## src/rtl/counter_seq_ctrl.sv

```systemverilog
// Two-digit BCD up/down counter with start/stop/pause sequencing.
// Prescaled stepping, one-shot or wrap mode, 7-segment digit outputs.
module counter_seq_ctrl #(
    parameter int PRESCALE = 4
) (
    input  logic       clk_2,
    input  logic       reset,
    input  logic       start,
    input  logic       stop,
    input  logic       direction,
    input  logic       oneshot,
    input  logic       load,
    input  logic [7:0] load_value,
    output logic [3:0] ones,
    output logic [3:0] tens,
    output logic [7:0] seg_ones,
    output logic [7:0] seg_tens,
    output logic [1:0] state,
    output logic       tc
);

    localparam logic [1:0] IDLE  = 2'd0;
    localparam logic [1:0] RUN   = 2'd1;
    localparam logic [1:0] PAUSE = 2'd2;
    localparam logic [1:0] DONE  = 2'd3;

    localparam logic [7:0] PRE_MAX = 8'(PRESCALE - 1);

    logic [1:0] state_q, state_d;
    logic [3:0] ones_q, ones_d;
    logic [3:0] tens_q, tens_d;
    logic       tc_q, tc_d;
    logic [7:0] pre_q, pre_d;
    logic       start_q, stop_q;

    logic       start_edge, stop_edge, step;
    logic [3:0] nx_ones, nx_tens;
    logic       wrap, terminal;

    function automatic logic [3:0] sat9(input logic [3:0] d);
        return (d > 4'd9) ? 4'd9 : d;
    endfunction

    function automatic logic [7:0] seg7(input logic [3:0] d);
        case (d)
            4'd0:    return 8'h3F;
            4'd1:    return 8'h06;
            4'd2:    return 8'h5B;
            4'd3:    return 8'h4F;
            4'd4:    return 8'h66;
            4'd5:    return 8'h6D;
            4'd6:    return 8'h7D;
            4'd7:    return 8'h07;
            4'd8:    return 8'h7F;
            4'd9:    return 8'h6F;
            default: return 8'h00;
        endcase
    endfunction

    assign start_edge = start & ~start_q;
    assign stop_edge  = stop & ~stop_q;
    assign step       = (state_q == RUN) && (pre_q == PRE_MAX);

    // BCD neighbour of the current count in the requested direction
    always_comb begin
        nx_ones = ones_q;
        nx_tens = tens_q;
        wrap    = 1'b0;
        if (direction) begin
            if (ones_q >= 4'd9) begin
                nx_ones = 4'd0;
                if (tens_q >= 4'd9) begin
                    nx_tens = 4'd0;
                    wrap    = 1'b1;
                end else begin
                    nx_tens = tens_q + 4'd1;
                end
            end else begin
                nx_ones = ones_q + 4'd1;
            end
        end else begin
            if (ones_q == 4'd0) begin
                nx_ones = 4'd9;
                if (tens_q == 4'd0) begin
                    nx_tens = 4'd9;
                    wrap    = 1'b1;
                end else begin
                    nx_tens = tens_q - 4'd1;
                end
            end else begin
                nx_ones = ones_q - 4'd1;
            end
        end
        terminal = direction ? (nx_ones == 4'd9 && nx_tens == 4'd9)
                             : (nx_ones == 4'd0 && nx_tens == 4'd0);
    end

    // Sequencer: state transitions, loads and count steps
    always_comb begin
        state_d = state_q;
        ones_d  = ones_q;
        tens_d  = tens_q;
        tc_d    = 1'b0;
        case (state_q)
            IDLE: begin
                if (start_edge && !stop_edge) begin
                    state_d = RUN;
                end else if (load) begin
                    ones_d = sat9(load_value[3:0]);
                    tens_d = sat9(load_value[7:4]);
                end
            end
            RUN: begin
                if (stop_edge) begin
                    state_d = PAUSE;
                end else if (step) begin
                    ones_d = nx_ones;
                    tens_d = nx_tens;
                    if (oneshot) begin
                        if (terminal) begin
                            tc_d    = 1'b1;
                            state_d = DONE;
                        end
                    end else begin
                        tc_d = wrap;
                    end
                end
            end
            PAUSE: begin
                if (load) begin
                    ones_d  = sat9(load_value[3:0]);
                    tens_d  = sat9(load_value[7:4]);
                    state_d = IDLE;
                end else if (start_edge && !stop_edge) begin
                    state_d = RUN;
                end
            end
            DONE: begin
                if (load) begin
                    ones_d  = sat9(load_value[3:0]);
                    tens_d  = sat9(load_value[7:4]);
                    state_d = IDLE;
                end else if (stop_edge) begin
                    state_d = IDLE;
                end
            end
            default: state_d = IDLE;
        endcase
    end

    // Prescaler only runs while staying in RUN, so each entry restarts it
    always_comb begin
        pre_d = 8'd0;
        if (state_q == RUN && state_d == RUN) begin
            pre_d = (pre_q == PRE_MAX) ? 8'd0 : pre_q + 8'd1;
        end
    end

    // State registers with asynchronous reset
    always_ff @(posedge clk_2 or posedge reset) begin
        if (reset) begin
            state_q <= IDLE;
            ones_q  <= 4'd0;
            tens_q  <= 4'd0;
            tc_q    <= 1'b0;
            pre_q   <= 8'd0;
            start_q <= 1'b0;
            stop_q  <= 1'b0;
        end else begin
            state_q <= state_d;
            ones_q  <= ones_d;
            tens_q  <= tens_d;
            tc_q    <= tc_d;
            pre_q   <= pre_d;
            start_q <= start;
            stop_q  <= stop;
        end
    end

    assign ones     = ones_q;
    assign tens     = tens_q;
    assign state    = state_q;
    assign tc       = tc_q;
    assign seg_ones = seg7(ones_q);
    assign seg_tens = seg7(tens_q);

endmodule

```

## config.mk

```make
export PLATFORM = ihp-sg13g2
export DESIGN_NAME = counter_seq_ctrl
export DESIGN_NICKNAME = d
export VERILOG_FILES = /design/src/rtl/counter_seq_ctrl.sv
export SDC_FILE = /design/constraint.sdc
export NUM_CORES = 1
export LEC_CHECK = 0
export ABC_AREA = 1
export BUFFER_PORTS_ARGS = -buffer_cell sg13g2_buf_2
export CORE_ASPECT_RATIO = 1.25
export CORE_MARGIN = 30
export CORE_UTILIZATION = 61
export CTS_BUF_LIST = sg13g2_buf_8
export CTS_CLUSTER_DIAMETER = 30
export CTS_CLUSTER_SIZE = 5
export DETAILED_ROUTE_END_ITERATION = 16
export PLACE_DENSITY = 0.88
export SLEW_MARGIN = 30
export SYNTH_ARGS = -nofsm -noshare
export SYNTH_HDL_FRONTEND = slang
export SYNTH_SLANG_ARGS = --single-unit
```

## constraint.sdc

```tcl
create_clock -name clk_2 -period 3.39 [get_ports clk_2]
set_clock_uncertainty 0.2 [all_clocks]
set_input_delay 0.678 -clock clk_2 [delete_from_list [all_inputs] [get_ports clk_2]]
set_output_delay 0.678 -clock clk_2 [all_outputs]
set_load 0.005 [all_outputs]
```

## ihp-sg13g2_excerpts/config.mk

```make
# Some lines of ihp-sg13g2/config.mk
# A value set with ?= is a default, which the design's own settings replace.
export DONT_USE_CELLS += \
sg13g2_lgcp_1 \
sg13g2_sighold \
sg13g2_slgcp_1 \
sg13g2_dfrbp_2
export IO_PLACER_V ?= Metal2
export IO_PLACER_H ?= Metal3
export CORE_MARGIN ?= 17.5
export PLACE_DENSITY ?= 0.65
export MIN_ROUTING_LAYER    ?= Metal2
export MAX_ROUTING_LAYER    ?= Metal5
```

## ihp-sg13g2_excerpts/tech.lef

```lef
# Some lines of ihp-sg13g2/lef/sg13g2_tech.lef
LAYER Metal1
  TYPE ROUTING ;
  DIRECTION HORIZONTAL ;
  PITCH 0.42 ;
  WIDTH 0.16 ;
END Metal1
LAYER Metal2
  TYPE ROUTING ;
  DIRECTION VERTICAL ;
  PITCH 0.48 ;
  WIDTH 0.20 ;
END Metal2
LAYER Metal3
  TYPE ROUTING ;
  DIRECTION HORIZONTAL ;
  PITCH 0.42 ;
  WIDTH 0.20 ;
END Metal3
LAYER Metal4
  TYPE ROUTING ;
  DIRECTION VERTICAL ;
  PITCH 0.48 ;
  WIDTH 0.20 ;
END Metal4
LAYER Metal5
  TYPE ROUTING ;
  DIRECTION HORIZONTAL ;
  PITCH 0.42 ;
  WIDTH 0.20 ;
END Metal5
# Some lines of ihp-sg13g2/lef/sg13g2_stdcell.lef
SITE CoreSite
  CLASS CORE ;
  SIZE 0.48 BY 3.78 ;
END CoreSite
```

## ihp-sg13g2_excerpts/setRC.tcl

```tcl
# Some lines of ihp-sg13g2/setRC.tcl
# kohm/um and pF/um, for estimates until the routed wires are extracted.
set_layer_rc -layer Metal2 -resistance 2.53519E-03 -capacitance 1.69121E-04
set_layer_rc -layer Metal3 -resistance 1.54329E-03 -capacitance 1.82832E-04
set_layer_rc -layer Metal4 -resistance 6.31424E-04 -capacitance 1.66454E-04
set_layer_rc -layer Metal5 -resistance 6.84051E-04 -capacitance 8.57431E-05
set_wire_rc -signal -resistance 2.07259E-03 -capacitance 1.73072E-04
set_wire_rc -clock -resistance 2.48603E-03 -capacitance 1.44812E-04
```

## ihp-sg13g2_excerpts/cells.lib

```liberty
/* Excerpt of the cell library that the flow read, with its values unchanged. Cells: for some kinds
   of gate, the type with the most instances after synthesis of run 1. It also covers part of the
   worst setup path after layout of run 1. Delay tables are given for some arcs of that path, cut to
   the rows and columns near its slews and loads. Where several tables fit an arc's edges, the
   slowest sets its delay; tables that set no delay on this path are left out. Everything else is
   left out. */
/* ihp-sg13g2/lib/sg13g2_stdcell_typ_1p20V_25C.lib */
library (sg13g2_stdcell_typ_1p20V_25C) {
  delay_model : table_lookup;
  capacitive_load_unit (1,pf);
  leakage_power_unit : "1pW";
  time_unit : "1ns";
  voltage_unit : "1V";
  nom_temperature : 25;
  nom_voltage : 1.2;
  operating_conditions (sg13g2_stdcell_typ_1p20V_25C) {
    process : 1;
    temperature : 25;
    voltage : 1.2;
  }
  lu_table_template (TIMING_DELAY_7x7ds1) {
    variable_1 : input_net_transition;
    variable_2 : total_output_net_capacitance;
  }
  cell (sg13g2_a21oi_1) {
    area : 9.072;
    cell_leakage_power : 114.477;
    pin (Y) {
      direction : "output";
      function : "!((A1*A2)+B1)";
      max_capacitance : 0.3;
      timing () {
        related_pin : "B1";
        timing_sense : negative_unate;
        timing_type : combinational;
        when : "(A1 * !A2)";
        cell_rise (TIMING_DELAY_7x7ds1) {
          index_1 ("0.0186, 0.0966");
          index_2 ("0.001, 0.0234, 0.039");
          values ( \
            "0.0442518, 0.177882, 0.26846", \
            "0.0714742, 0.213119, 0.303945" \
          );
        }
      }
    }
    pin (A1) {
      direction : "input";
      capacitance : 0.00301392;
    }
    pin (A2) {
      direction : "input";
      capacitance : 0.00304949;
    }
    pin (B1) {
      direction : "input";
      capacitance : 0.00287829;
    }
  }
  cell (sg13g2_buf_1) {
    area : 7.2576;
    pin (X) {
      direction : "output";
      function : "A";
      max_capacitance : 0.3;
      timing () {
        related_pin : "A";
        timing_sense : positive_unate;
        timing_type : combinational;
        cell_rise (TIMING_DELAY_7x7ds1) {
          index_1 ("0.0186, 0.0966, 0.174");
          index_2 ("0.0234, 0.039, 0.0648");
          values ( \
            "0.115315, 0.158891, 0.230819", \
            "0.149228, 0.192875, 0.26469", \
            "0.170779, 0.214343, 0.286279" \
          );
        }
      }
    }
    pin (A) {
      direction : "input";
      capacitance : 0.00226339;
    }
  }
  cell (sg13g2_inv_1) {
    area : 5.4432;
    cell_leakage_power : 63.0032;
    pin (Y) {
      direction : "output";
      function : "!(A)";
      max_capacitance : 0.3;
    }
    pin (A) {
      direction : "input";
      capacitance : 0.00286745;
    }
  }
  cell (sg13g2_inv_2) {
    area : 7.2576;
    pin (Y) {
      direction : "output";
      function : "!(A)";
      max_capacitance : 0.6;
      timing () {
        related_pin : "A";
        timing_sense : negative_unate;
        timing_type : combinational;
        cell_fall (TIMING_DELAY_7x7ds1) {
          index_1 ("0.0186, 0.0966, 0.174");
          index_2 ("0.001, 0.0468");
          values ( \
            "0.0173028, 0.0716669", \
            "0.0342181, 0.117249", \
            "0.0429622, 0.15119" \
          );
        }
      }
    }
    pin (A) {
      direction : "input";
      capacitance : 0.00567488;
    }
  }
  cell (sg13g2_nand2_1) {
    area : 7.2576;
    cell_leakage_power : 81.2456;
    pin (Y) {
      direction : "output";
      function : "!(A*B)";
      max_capacitance : 0.3;
    }
    pin (A) {
      direction : "input";
      capacitance : 0.00288593;
    }
    pin (B) {
      direction : "input";
      capacitance : 0.00297812;
    }
  }
  cell (sg13g2_nand3_1) {
    area : 9.072;
    pin (Y) {
      direction : "output";
      function : "!(A*B*C)";
      max_capacitance : 0.3;
      timing () {
        related_pin : "A";
        timing_sense : negative_unate;
        timing_type : combinational;
        cell_rise (TIMING_DELAY_7x7ds1) {
          index_1 ("0.0186, 0.0966");
          index_2 ("0.001, 0.0234");
          values ( \
            "0.0256186, 0.0893872", \
            "0.0492942, 0.132368" \
          );
        }
        cell_fall (TIMING_DELAY_7x7ds1) {
          index_1 ("0.0186, 0.0966");
          index_2 ("0.039, 0.0648");
          values ( \
            "0.273306, 0.426913", \
            "0.310674, 0.464647" \
          );
        }
      }
    }
    pin (A) {
      direction : "input";
      capacitance : 0.00287977;
    }
    pin (B) {
      direction : "input";
      capacitance : 0.00300949;
    }
    pin (C) {
      direction : "input";
      capacitance : 0.00297917;
    }
  }
  cell (sg13g2_nor2_1) {
    area : 7.2576;
    cell_leakage_power : 82.9235;
    pin (Y) {
      direction : "output";
      function : "!(A+B)";
      max_capacitance : 0.3;
      timing () {
        related_pin : "B";
        timing_sense : negative_unate;
        timing_type : combinational;
        cell_rise (TIMING_DELAY_7x7ds1) {
          index_1 ("0.0186, 0.0966, 0.174");
          index_2 ("0.001, 0.0234, 0.039");
          values ( \
            "0.0354437, 0.167884, 0.257977", \
            "0.0583183, 0.203188, 0.293381", \
            "0.0706742, 0.236449, 0.327929" \
          );
        }
      }
    }
    pin (A) {
      direction : "input";
      capacitance : 0.00304068;
    }
    pin (B) {
      direction : "input";
      capacitance : 0.00291906;
    }
  }
}
```

Word-level counts from Yosys, hierarchy flattened
Memory sizes are Yosys's and may differ from the RTL's.
Cells that the tools add are included.
{"block": "word_totals", "regBits": 21, "latch_bits": 0, "ram_bits": 0, "rom_bits": 224, "output_inout_bits": 27, "memories": 2}
{"block": "classes", "add_sub_neg": 5, "n_mul": 0, "n_div": 0, "magnitude_cmp": 4, "eq_ne": 10, "shift": 0, "muxes": 42, "bitwise": 4, "reduce_logical": 13}
{"memory": "(no name shown)", "words": 16, "width": 7, "rd": 1, "rd_clocked_by_memory_dff": 0, "wr": 0, "line": "45", "source": "case (d)"}
{"memory": "(no name shown)", "words": 16, "width": 7, "rd": 1, "rd_clocked_by_memory_dff": 0, "wr": 0, "line": "45"}
{"op": "$mux 4", "count": 18}
{"op": "$pmux 4 s3", "count": 2}
{"op": "$logic_not 4->1", "count": 4}
{"op": "$mux 2", "count": 8}
{"op": "$mux 8", "count": 2}
{"op": "$mux 1", "count": 11}
{"op": "$add 4x1->4 const B", "count": 2}
{"op": "$add 8x1->8 const B", "count": 1}
{"op": "$eq 4x4->1 const B", "count": 2}
{"op": "$eq 8x2->1 const B", "count": 1}
{"op": "$ge 4x4->1 const B", "count": 2}
{"op": "$gt 4x4->1 const B", "count": 2}
{"op": "$pmux 2 s4", "count": 1}
{"op": "$sub 4x1->4 const B", "count": 2}
{"op": "$ne 2x2->1 const B", "count": 3}
{"op": "$logic_and 1x1->1", "count": 5}
{"op": "$eq 2x1->1 const B", "count": 2}
{"op": "$eq 2x2->1 const B", "count": 2}
{"op": "$reduce_and 3->1", "count": 1}
{"op": "$and 1x1->1", "count": 2}
{"op": "$logic_not 2->1", "count": 1}
{"op": "$not 1->1", "count": 2}
{"op": "$reduce_or 2->1", "count": 1}
{"op": "$logic_not 1->1", "count": 1}

Logic depth before layout (Yosys ltp)
Gate-level depths: netlist of run 1.
{"block": "depth", "word_depth": 15, "depth_mapped": 16}

Least setup slack after synthesis of run 1
No wires, ideal clock.
{"block": "synth_timing", "kind": "input to register", "startpoint": "input port direction", "endpoint": "register pre_q[2]", "arrival_time_ns": 1.538, "required_ns": 3.072, "slack_ns": 1.534, "path_stages": 14, "path_cell_list": "buf_2 > inv_2 > nor2_1 > nand2_1 > nand2_2 > nor2_1 > nand2_1 > nor2_2 > nand2_2 > nor2_2 > nand3_1 > nand3_1 > buf_4 > nor2b_2"}
{"block": "synth_via", "elab_chain_cells": 12}
{"item": "from (decl)", "line": "10", "source": "input logic direction,"}
{"item": "$mux 4", "line": "69", "source": "if (direction) begin"}
{"item": "$eq 4x4->1 / $logic_not 4->1 (equally long branches)", "line": "94, 95"}
{"item": "$logic_and 1x1->1, on equally long branches", "line": "94, 95"}
{"item": "$mux 1 (*)", "line": "94", "source": "terminal = direction ? (nx_ones == 4'd9 && nx_tens == 4'd9)"}
{"item": "$mux 2 (*)", "line": "120", "source": "if (terminal) begin"}
{"item": "$mux 2 (*)", "line": "119", "source": "if (oneshot) begin"}
{"item": "$mux 2 (*)", "line": "116", "source": "end else if (step) begin"}
{"item": "$mux 2 (*)", "line": "114", "source": "if (stop_edge) begin"}
{"item": "$pmux 2 s4 (*)", "line": "104", "source": "case (state_q)"}
{"item": "$eq 2x1->1 (*)", "line": "154", "source": "if (state_q == RUN && state_d == RUN) begin"}
{"item": "$logic_and 1x1->1 (*)", "line": "154"}
{"item": "$mux 8 (*)", "line": "154"}
{"item": "via pre_d[2]", "line": "33", "source": "logic [7:0] pre_q, pre_d;"}
{"item": "to (signal assigned)", "line": "174", "source": "pre_q <= pre_d;"}
{"item": "to (decl)", "line": "33"}
Mark *: on every way through the listed nets, which the timed path passes. The rest lies on a longest branch.
A chain may end at the register's enable or synchronous reset.

Worst setup path after layout of run 1
{"block": "layout_timing", "startpoint": "input port direction", "endpoint": "register pre_q[1]"}
The elaborated chain is that of the path after synthesis.

Use of the excerpt's cells after synthesis of run 1
{"lib_cell": "nand2_1", "count": 40, "total_area_um2": 290.3}
{"lib_cell": "nor2_1", "count": 31, "total_area_um2": 225.0}
{"lib_cell": "inv_1", "count": 29, "total_area_um2": 157.9}
{"lib_cell": "a21oi_1", "count": 24, "total_area_um2": 217.7}
{"lib_cell": "nand3_1", "count": 15, "total_area_um2": 136.1}
{"lib_cell": "inv_2", "count": 4, "total_area_um2": 29.0}
{"lib_cell": "buf_1", "count": 3, "total_area_um2": 21.8}
{"lib_cell": "types not in the excerpt (24)", "count": 105, "total_area_um2": 1992.1}
{"lib_cell": "total", "count": 251, "total_area_um2": 3069.8}

Cell delays on the worst setup path of the routed design of run 1
With extracted wires. A load is pins plus wire; the timer also models wire resistance, so a delay can differ from the table's value at that load.
{"block": "layout_path_start", "kind": "input to register", "port_arrival_ns": 0.6780}
{"lib_cell": "buf_2", "arc": "A to X", "edge_in_out": "rise to rise", "wire_delay_in_ns": 0.0001, "input_transition_ns": 0.0002, "load_pF": 0.0142, "cell_delay_ns": 0.0672}
{"lib_cell": "buf_1", "arc": "A to X", "edge_in_out": "rise to rise", "wire_delay_in_ns": 0.0002, "input_transition_ns": 0.0386, "load_pF": 0.0351, "cell_delay_ns": 0.1564}
{"lib_cell": "inv_2", "arc": "A to Y", "edge_in_out": "rise to fall", "wire_delay_in_ns": 0.0002, "input_transition_ns": 0.1482, "load_pF": 0.0320, "cell_delay_ns": 0.1073}
{"lib_cell": "a21oi_1", "arc": "B1 to Y", "edge_in_out": "fall to rise", "wire_delay_in_ns": 0.0004, "input_transition_ns": 0.0843, "load_pF": 0.0035, "cell_delay_ns": 0.0826}
{"lib_cell": "nand2_1", "arc": "A to Y", "edge_in_out": "rise to fall", "wire_delay_in_ns": 0.0000, "input_transition_ns": 0.0650, "load_pF": 0.0093, "cell_delay_ns": 0.0827}
{"lib_cell": "nand2_1", "arc": "A to Y", "edge_in_out": "fall to rise", "wire_delay_in_ns": 0.0001, "input_transition_ns": 0.0694, "load_pF": 0.0101, "cell_delay_ns": 0.0682}
{"lib_cell": "nor2_2", "arc": "B to Y", "edge_in_out": "rise to fall", "wire_delay_in_ns": 0.0000, "input_transition_ns": 0.0616, "load_pF": 0.0062, "cell_delay_ns": 0.0393}
{"lib_cell": "nand2_2", "arc": "A to Y", "edge_in_out": "fall to rise", "wire_delay_in_ns": 0.0000, "input_transition_ns": 0.0270, "load_pF": 0.0065, "cell_delay_ns": 0.0306}
{"lib_cell": "nor2_2", "arc": "B to Y", "edge_in_out": "rise to fall", "wire_delay_in_ns": 0.0001, "input_transition_ns": 0.0276, "load_pF": 0.0039, "cell_delay_ns": 0.0258}
{"lib_cell": "nor2_1", "arc": "B to Y", "edge_in_out": "fall to rise", "wire_delay_in_ns": 0.0000, "input_transition_ns": 0.0243, "load_pF": 0.0065, "cell_delay_ns": 0.0698}
{"lib_cell": "nor2_2", "arc": "A to Y", "edge_in_out": "rise to fall", "wire_delay_in_ns": 0.0001, "input_transition_ns": 0.0747, "load_pF": 0.0071, "cell_delay_ns": 0.0523}
{"lib_cell": "nand3_1", "arc": "A to Y", "edge_in_out": "fall to rise", "wire_delay_in_ns": 0.0000, "input_transition_ns": 0.0322, "load_pF": 0.0069, "cell_delay_ns": 0.0474}
{"lib_cell": "nand3_1", "arc": "A to Y", "edge_in_out": "rise to fall", "wire_delay_in_ns": 0.0000, "input_transition_ns": 0.0541, "load_pF": 0.0597, "cell_delay_ns": 0.4129}
{"lib_cell": "nor2b_2", "arc": "A to Y", "edge_in_out": "fall to rise", "wire_delay_in_ns": 0.0010, "input_transition_ns": 0.4992, "load_pF": 0.0034, "cell_delay_ns": 0.0999}
{"block": "layout_path_end", "arrival_time_ns": 2.0227, "required_ns": 3.1940, "slack_ns": 1.1714}

==> results of run 1 <==
-- synthesized netlist by cell type (all sizes together) (2+ instances only) --
cell type / count / area [sq um]
nand2: 58 / 486
nor2: 41 / 334
inv: 34 / 198
a21oi: 24 / 218
dfrbpq: 21 / 1030
nand3: 15 / 136
o21ai: 12 / 109
nor2b: 10 / 120
buf: 7 / 99.8
xnor2: 7 / 102
a22oi: 4 / 43.4
nor3: 3 / 27.2
and2: 2 / 18.1
nand4: 2 / 21.8
nor4: 2 / 21.8
xor2: 2 / 29.0
-- flip-flops by register name, indices dropped and copies added (netlist names) --
register  flops
tens          4
stop_q        1
ones          4
tc            1
state         2
pre_q         8
start_q       1
-- stage by stage --
step | setup slack, ns | hold slack [ns]
after global placement | 1.11 | 0.130
after CTS | 1.17 | 0.146
final | 1.17 | 0.146
after floorplan | 1.53 | 0.107
after detailed placement | 1.02 | 0.131
after global routing | 1.00 | 0.152
-- layer usage --
metal,track usage [%],part of all wire (%),vias to the layer above
Metal1,-,-,907
Metal2,13.8,57,719
Metal3,7.14,40,29
Metal4,0,2.7,0
Metal5,0,0,-
-- cell families after synthesis --
family          Yosys count  synth area share, %
simple gates            137                 39.4
flops                    21                 33.5
compound gates           42                 12.9
buf+inv                  41                 9.69
other cells               1                0.236
xor+xnor                  9                 4.26
-- critical path, cell delays in order --
cell	delay, ns
buf_2	0.07
buf_1	0.16
inv_2	0.11
a21oi_1	0.08
nand2_1	0.08
nand2_1	0.07
nor2_2	0.04
nand2_2	0.03
nor2_2	0.03
nor2_1	0.07
nor2_2	0.05
nand3_1	0.05
nand3_1	0.41
nor2b_2	0.10
-- cell type report --
type	count	area [sq um]	area share, %
clock buffer	5	118	3.35
clock inverter	3	16.3	0.464
inverter	34	198	5.62
multi-input combinational	188	1740	49.4
sequential	21	1030	29.3
tie	2	14.5	0.413
timing repair buffer	46	405	11.5
-- power groups by stage --
stage / clock (mW) / combinational (mW) / sequential, mW
after floorplan: 0 / 0.295 / 0.415
after global placement: 0 / 0.442 / 0.421
after detailed placement: 0 / 0.449 / 0.421
after CTS: 0.176 / 0.451 / 0.418
after global routing: 0.185 / 0.501 / 0.424
final: 0.173 / 0.441 / 0.419
-- worst max path at each step --
stage / end / slack [ns]
2_1_floorplan: pre_q[2] / 1.53
3_3_place_gp: pre_q[4] / 1.11
3_5_place_dp: pre_q[3] / 1.02
4_1_cts: pre_q[4] / 1.17
5_1_grt: pre_q[5] / 1.00
6_report: pre_q[1] / 1.17
==> impl_results.md, run 1 <==
* Area Overhead vs Synth at 14.5%
* Comb pwr share at 42.7%
* Syn Area/Cell at 12.2 sq um
* Placed Area at 0.00338 sq mm
* Wl on Metal2 at 3550 um
* Largest net degree at the start of global routing at 9
* Metal4 Wirelength at 166 um
* CP arrival at 2.02 ns
* Antenna-violating nets left at 0
* Final Routed Wirelength at 6200 um
* Fin. Hold Viols at 0
* Startpoint types: primary input
* Number of global-route vias before repair at 1,651
* Sw Ratio at 34.6%
* Row count at 20
* Post-synthesis sequential area ratio at 33.5%
* Die Area at 0.0172 sq mm
* Synthesized area at 0.00307 sq mm
* # IOs at 42
* Tmin final at 2.22 ns
* Hold Crit Start: pre_q[0]
* Crit end category: flip-flop
* Max-fanout violation count at 0
* Max Fanout on Critical Path at 8
* RSZ-0062 raised after global routing: no
* Max Cap Viol at 0
* Clock Sinks at 21
* CTS tree: done
* Hold crit path type: flip-flop to flip-flop
* Worst VDD drop at 0.00404 V
* Critical path type: primary input to flip-flop
* Yosys warnings at 1
* Post-DP HPWL at 5230 um
* PortBufs at 39
* P_leak at 93.9 nW
* H-tree depth at 2
* Hold Path End: pre_q[0]
* Die H at 139 um
* Design Area, Final at 0.00352 sq mm
* Main synth FF type: dfrbpq_1
* Max Transition Viols Final at 0
* Tot Pwr at 1.03 mW
* Fill count at 250
* Layout Utilization at 74.0%
* Hold_buf cts at 0
* Routed wirelength normalized by instance count at 20.7 um
* Post_cts resized at 0
* N_taps at 0
* Finished Layout Cells at 299
* Int Power at 0.675 mW
* Max transition margin at 80.1%
* Width of the die at 123 um
* First-pass GRT wire length at 9940 um
* Clock network power share at 16.8%
* Hold path cells at 2
* Crit Reg-Reg Endpoint: pre_q[1]
* Initial DRC Count at 126
* Run status: completed
* Yosys cell types at 31
* Clock slew seen by the registers of the worst setup and hold paths at 0.03 ns
* Final setup violation count at 0
* Most frequent cells in the layout: nand2_1 (40), buf_2 (39), inv_1 (32)
* Antenna diodes at 0
* GR Overflow Total at 0
* CP Data Required Time at 3.19 ns
* Total GRT Usage at 5.04%
* WL Metal3 at 2490 um
* Total number of vias at 1,655
* CP startpoint: direction
* CORE AREA at 0.00475 sq mm
* Clk Latency, worst-skew pair at 0.14 ns
* GP Congestion at 0.518
* Fin crit share at 65.4%
* Peak Freq at 451 MHz
* Setup TNS at 0 ns
* CTS Buf Count at 5
* Post-CTS Setup Repair Bufs at 0
* Psw at 0.358 mW
* Fraction of layout cells with a size suffix above 1 at 28.4%
* Vias per cell at 5.54
* R2R depth at 13
* FF-to-FF Start: ones[2]
* R2R setup slack at 1.49 ns
* Drt first pass iters at 4
* Nets at 313
* Starting Density at 64.6%
* Placed insts at 291
* Register share of total power at 40.6%
* Syn Inst Count at 251
* Pwr dens at 294 mW/mm^2
* Longest Clk Path Bufs at 2
* DRC Markers at 0
* CTS root buf: buf_8
* Most common cell after layout, fill and taps aside: nand2_1
* FF+latch count, synth at 21
* Worst Tran Pin Value at 0.499 ns
* Initial antenna violation count at 0
Note: power is estimated with default switching activity, not from simulation.
==> inputs of run 2 (changes only) <==
- CORE_UTILIZATION: 61 -> 57
- PLACE_DENSITY: 0.88 -> 0.83
- clock period: 3.39 -> 2.25 ns (I/O delays scaled with it)
==> run 2 against run 1 <==
  * Register-to-register slack worse by 1.2 ns
  * Sequential power rose by 51%
  * Clock power is 53% higher
  * Total power is 51% higher
  * Global-route usage down 0.056 points
  * Flip-flop and latch count did not move
  * Critical path depth down 1
  * Critical path type is now flip-flop to flip-flop
  * Largest power group unchanged
==> impl_results.md, run 2 (synthesis results as in run 1) <==
* N_taps at 0
* P_leak at 118 nW
* Metal4 Wirelength at 135 um
* Peak Freq at 523 MHz
* Max Cap Viol at 0
* Worst Tran Pin Value at 0.490 ns
* Design Area, Final at 0.00352 sq mm
* RSZ-0062 raised after global routing: no
* Metal3 usage at 7.33%
* Placed Area at 0.00338 sq mm
* Row count at 21
* Max Transition Viols Final at 0
* CTS root buf: buf_8
* Clock slew seen by the registers of the worst setup and hold paths at 0.03 ns
* Pwr dens at 444 mW/mm^2
* Post_cts resized at 0
* CP arrival at 1.72 ns
* First-pass GRT wire length at 9840 um
* Clk Latency, worst-skew pair at 0.14 ns
* CP dominant cell by count: nand2_2
* Crit end category: flip-flop
* Run status: completed
* H-tree depth at 2
* Number of global-route vias before repair at 1,589
* Tmin final at 1.91 ns
* Nets at 313
* Global-route Metal4 utilization at 0.475%
* Post-CTS Setup Repair Bufs at 0
* Vias per cell at 5.74
* Crit path max-delay family: simple AND/OR/NAND/NOR gates
* Worst VDD drop at 0.00389 V
* Crit path cell chain: nor2_2 -> nand2_2 -> nand2_2 -> inv_4 -> nand2_2 -> nand2_2 -> a21oi_1 -> nor2_1 -> nand2_1 -> nand2_1 -> nand3_1 -> nand3_1 -> nor2b_2
* Critical-path top delay cell: nand3_1
* Busiest grt layer: Metal2
* Metal2 usage at 12.9%
* Wl on Metal2 at 3630 um
* GP Congestion at 0.527
* Multi-input logic area at 0.00174 sq mm
* Antenna diodes at 0
* Routed wirelength normalized by instance count at 21.5 um
* GR Overflow Total at 0
* Top reg by flops: pre_q
* Largest net degree at the start of global routing at 9
* Width of the die at 126 um
* Fraction of layout cells with a size suffix above 1 at 28.4%
* Flip-flop count of the largest register after layout at 8
* CTS tree: done
* Fin crit share at 84.9%
* CTS Buf Count at 5
* Setup TNS at 0 ns
* Clock Sinks at 21
* Max transition margin at 80.4%
* Max Fanout on Critical Path at 8
* PortBufs at 39
* DRC Markers at 0
* CORE AREA at 0.00518 sq mm
* Antenna-violating nets left at 0
* Critical path type: flip-flop to flip-flop
* Initial antenna violation count at 0
* Largest stage delay on the critical path at 0.41 ns
* WL Metal3 at 2670 um
* Die Area at 0.0178 sq mm
* Startpoint types: flip-flop
* Drt first pass iters at 4
* Most frequent cells in the layout: nand2_1 (40), buf_2 (39), inv_1 (32)
* Worst path bufs/invs at 1
* Initial DRC Count at 127
* Longest Clk Path Bufs at 2
* R2R setup slack at 0.34 ns
* CP Data Required Time at 2.06 ns
* Hold_buf cts at 0
* Die H at 142 um
* Starting Density at 59.2%
* Hold crit path type: flip-flop to flip-flop
* Final setup violation count at 0
* Final Routed Wirelength at 6440 um
* Most common cell after layout, fill and taps aside: nand2_1
* Post-DP HPWL at 5260 um
* Total GRT Usage at 4.98%
* Max-fanout violation count at 0
* Fill count at 294
* Total number of vias at 1,715
* Area occupied by registers at 0.00103 sq mm
* Fin. Hold Viols at 0
* Area Overhead vs Synth at 14.5%
* # IOs at 42
-- run 2: cell counts in the layout (fill, tap and decap cells not counted) --
Identical to the previous run, type by type.
-- run 2: per-layer routing --
metal,part of all wire (%),up-vias
Metal2,56,768
Metal4,2.1,0
Metal1,-,905
Metal5,0,-
Metal3,41,42
-- run 2: worst paths after layout --
kind | from | to | cells past startpoint
setup / recovery | ones[2] | pre_q[2] | 13
hold / removal | start_q | state[0] | 3
setup reg to reg | ones[2] | pre_q[2] | 13
hold reg to reg | start_q | state[0] | 3
max in group asynchronous | reset | tens[0] | 3
min in group asynchronous | reset | stop_q | 2
-- run 2: stage by stage --
step	utilization, %	worst slack [ns]	hold slack (ns)	cells	power [mW]
2_1_floorplan	-	0.622	0.107	252	1.07
3_3_place_gp	65.3	0.337	0.134	291	1.30
3_5_place_dp	65.3	0.293	0.130	291	1.31
4_1_cts	67.9	0.337	0.155	299	1.58
5_1_grt	67.9	0.190	0.166	299	1.67
6_report	67.9	0.339	0.151	299	1.56
-- run 2: report_power, final --
group	internal [mW]	switching, mW	total (mW)
sequential	0.578	0.0562	0.634
clock	0.168	0.0968	0.264
combinational	0.273	0.391	0.663
-- run 2: layout make-up --
class                   instances  area share [%]
flip-flops and latches         21            29.3
inverters                      34            5.62
clock inverters                 3           0.464
tie cells                       2           0.413
clock buffers                   5            3.35
repair buffers                 46            11.5
multi-input cells             188            49.4
-- run 2: worst reg2reg max path: cells and delay by family, from the launching register on --
kind | cells | stage delay [ns]
compound gates | 1 | 0.11
buf+inv | 1 | 0.05
flops | 1 | 0.24
simple gates | 11 | 1.18
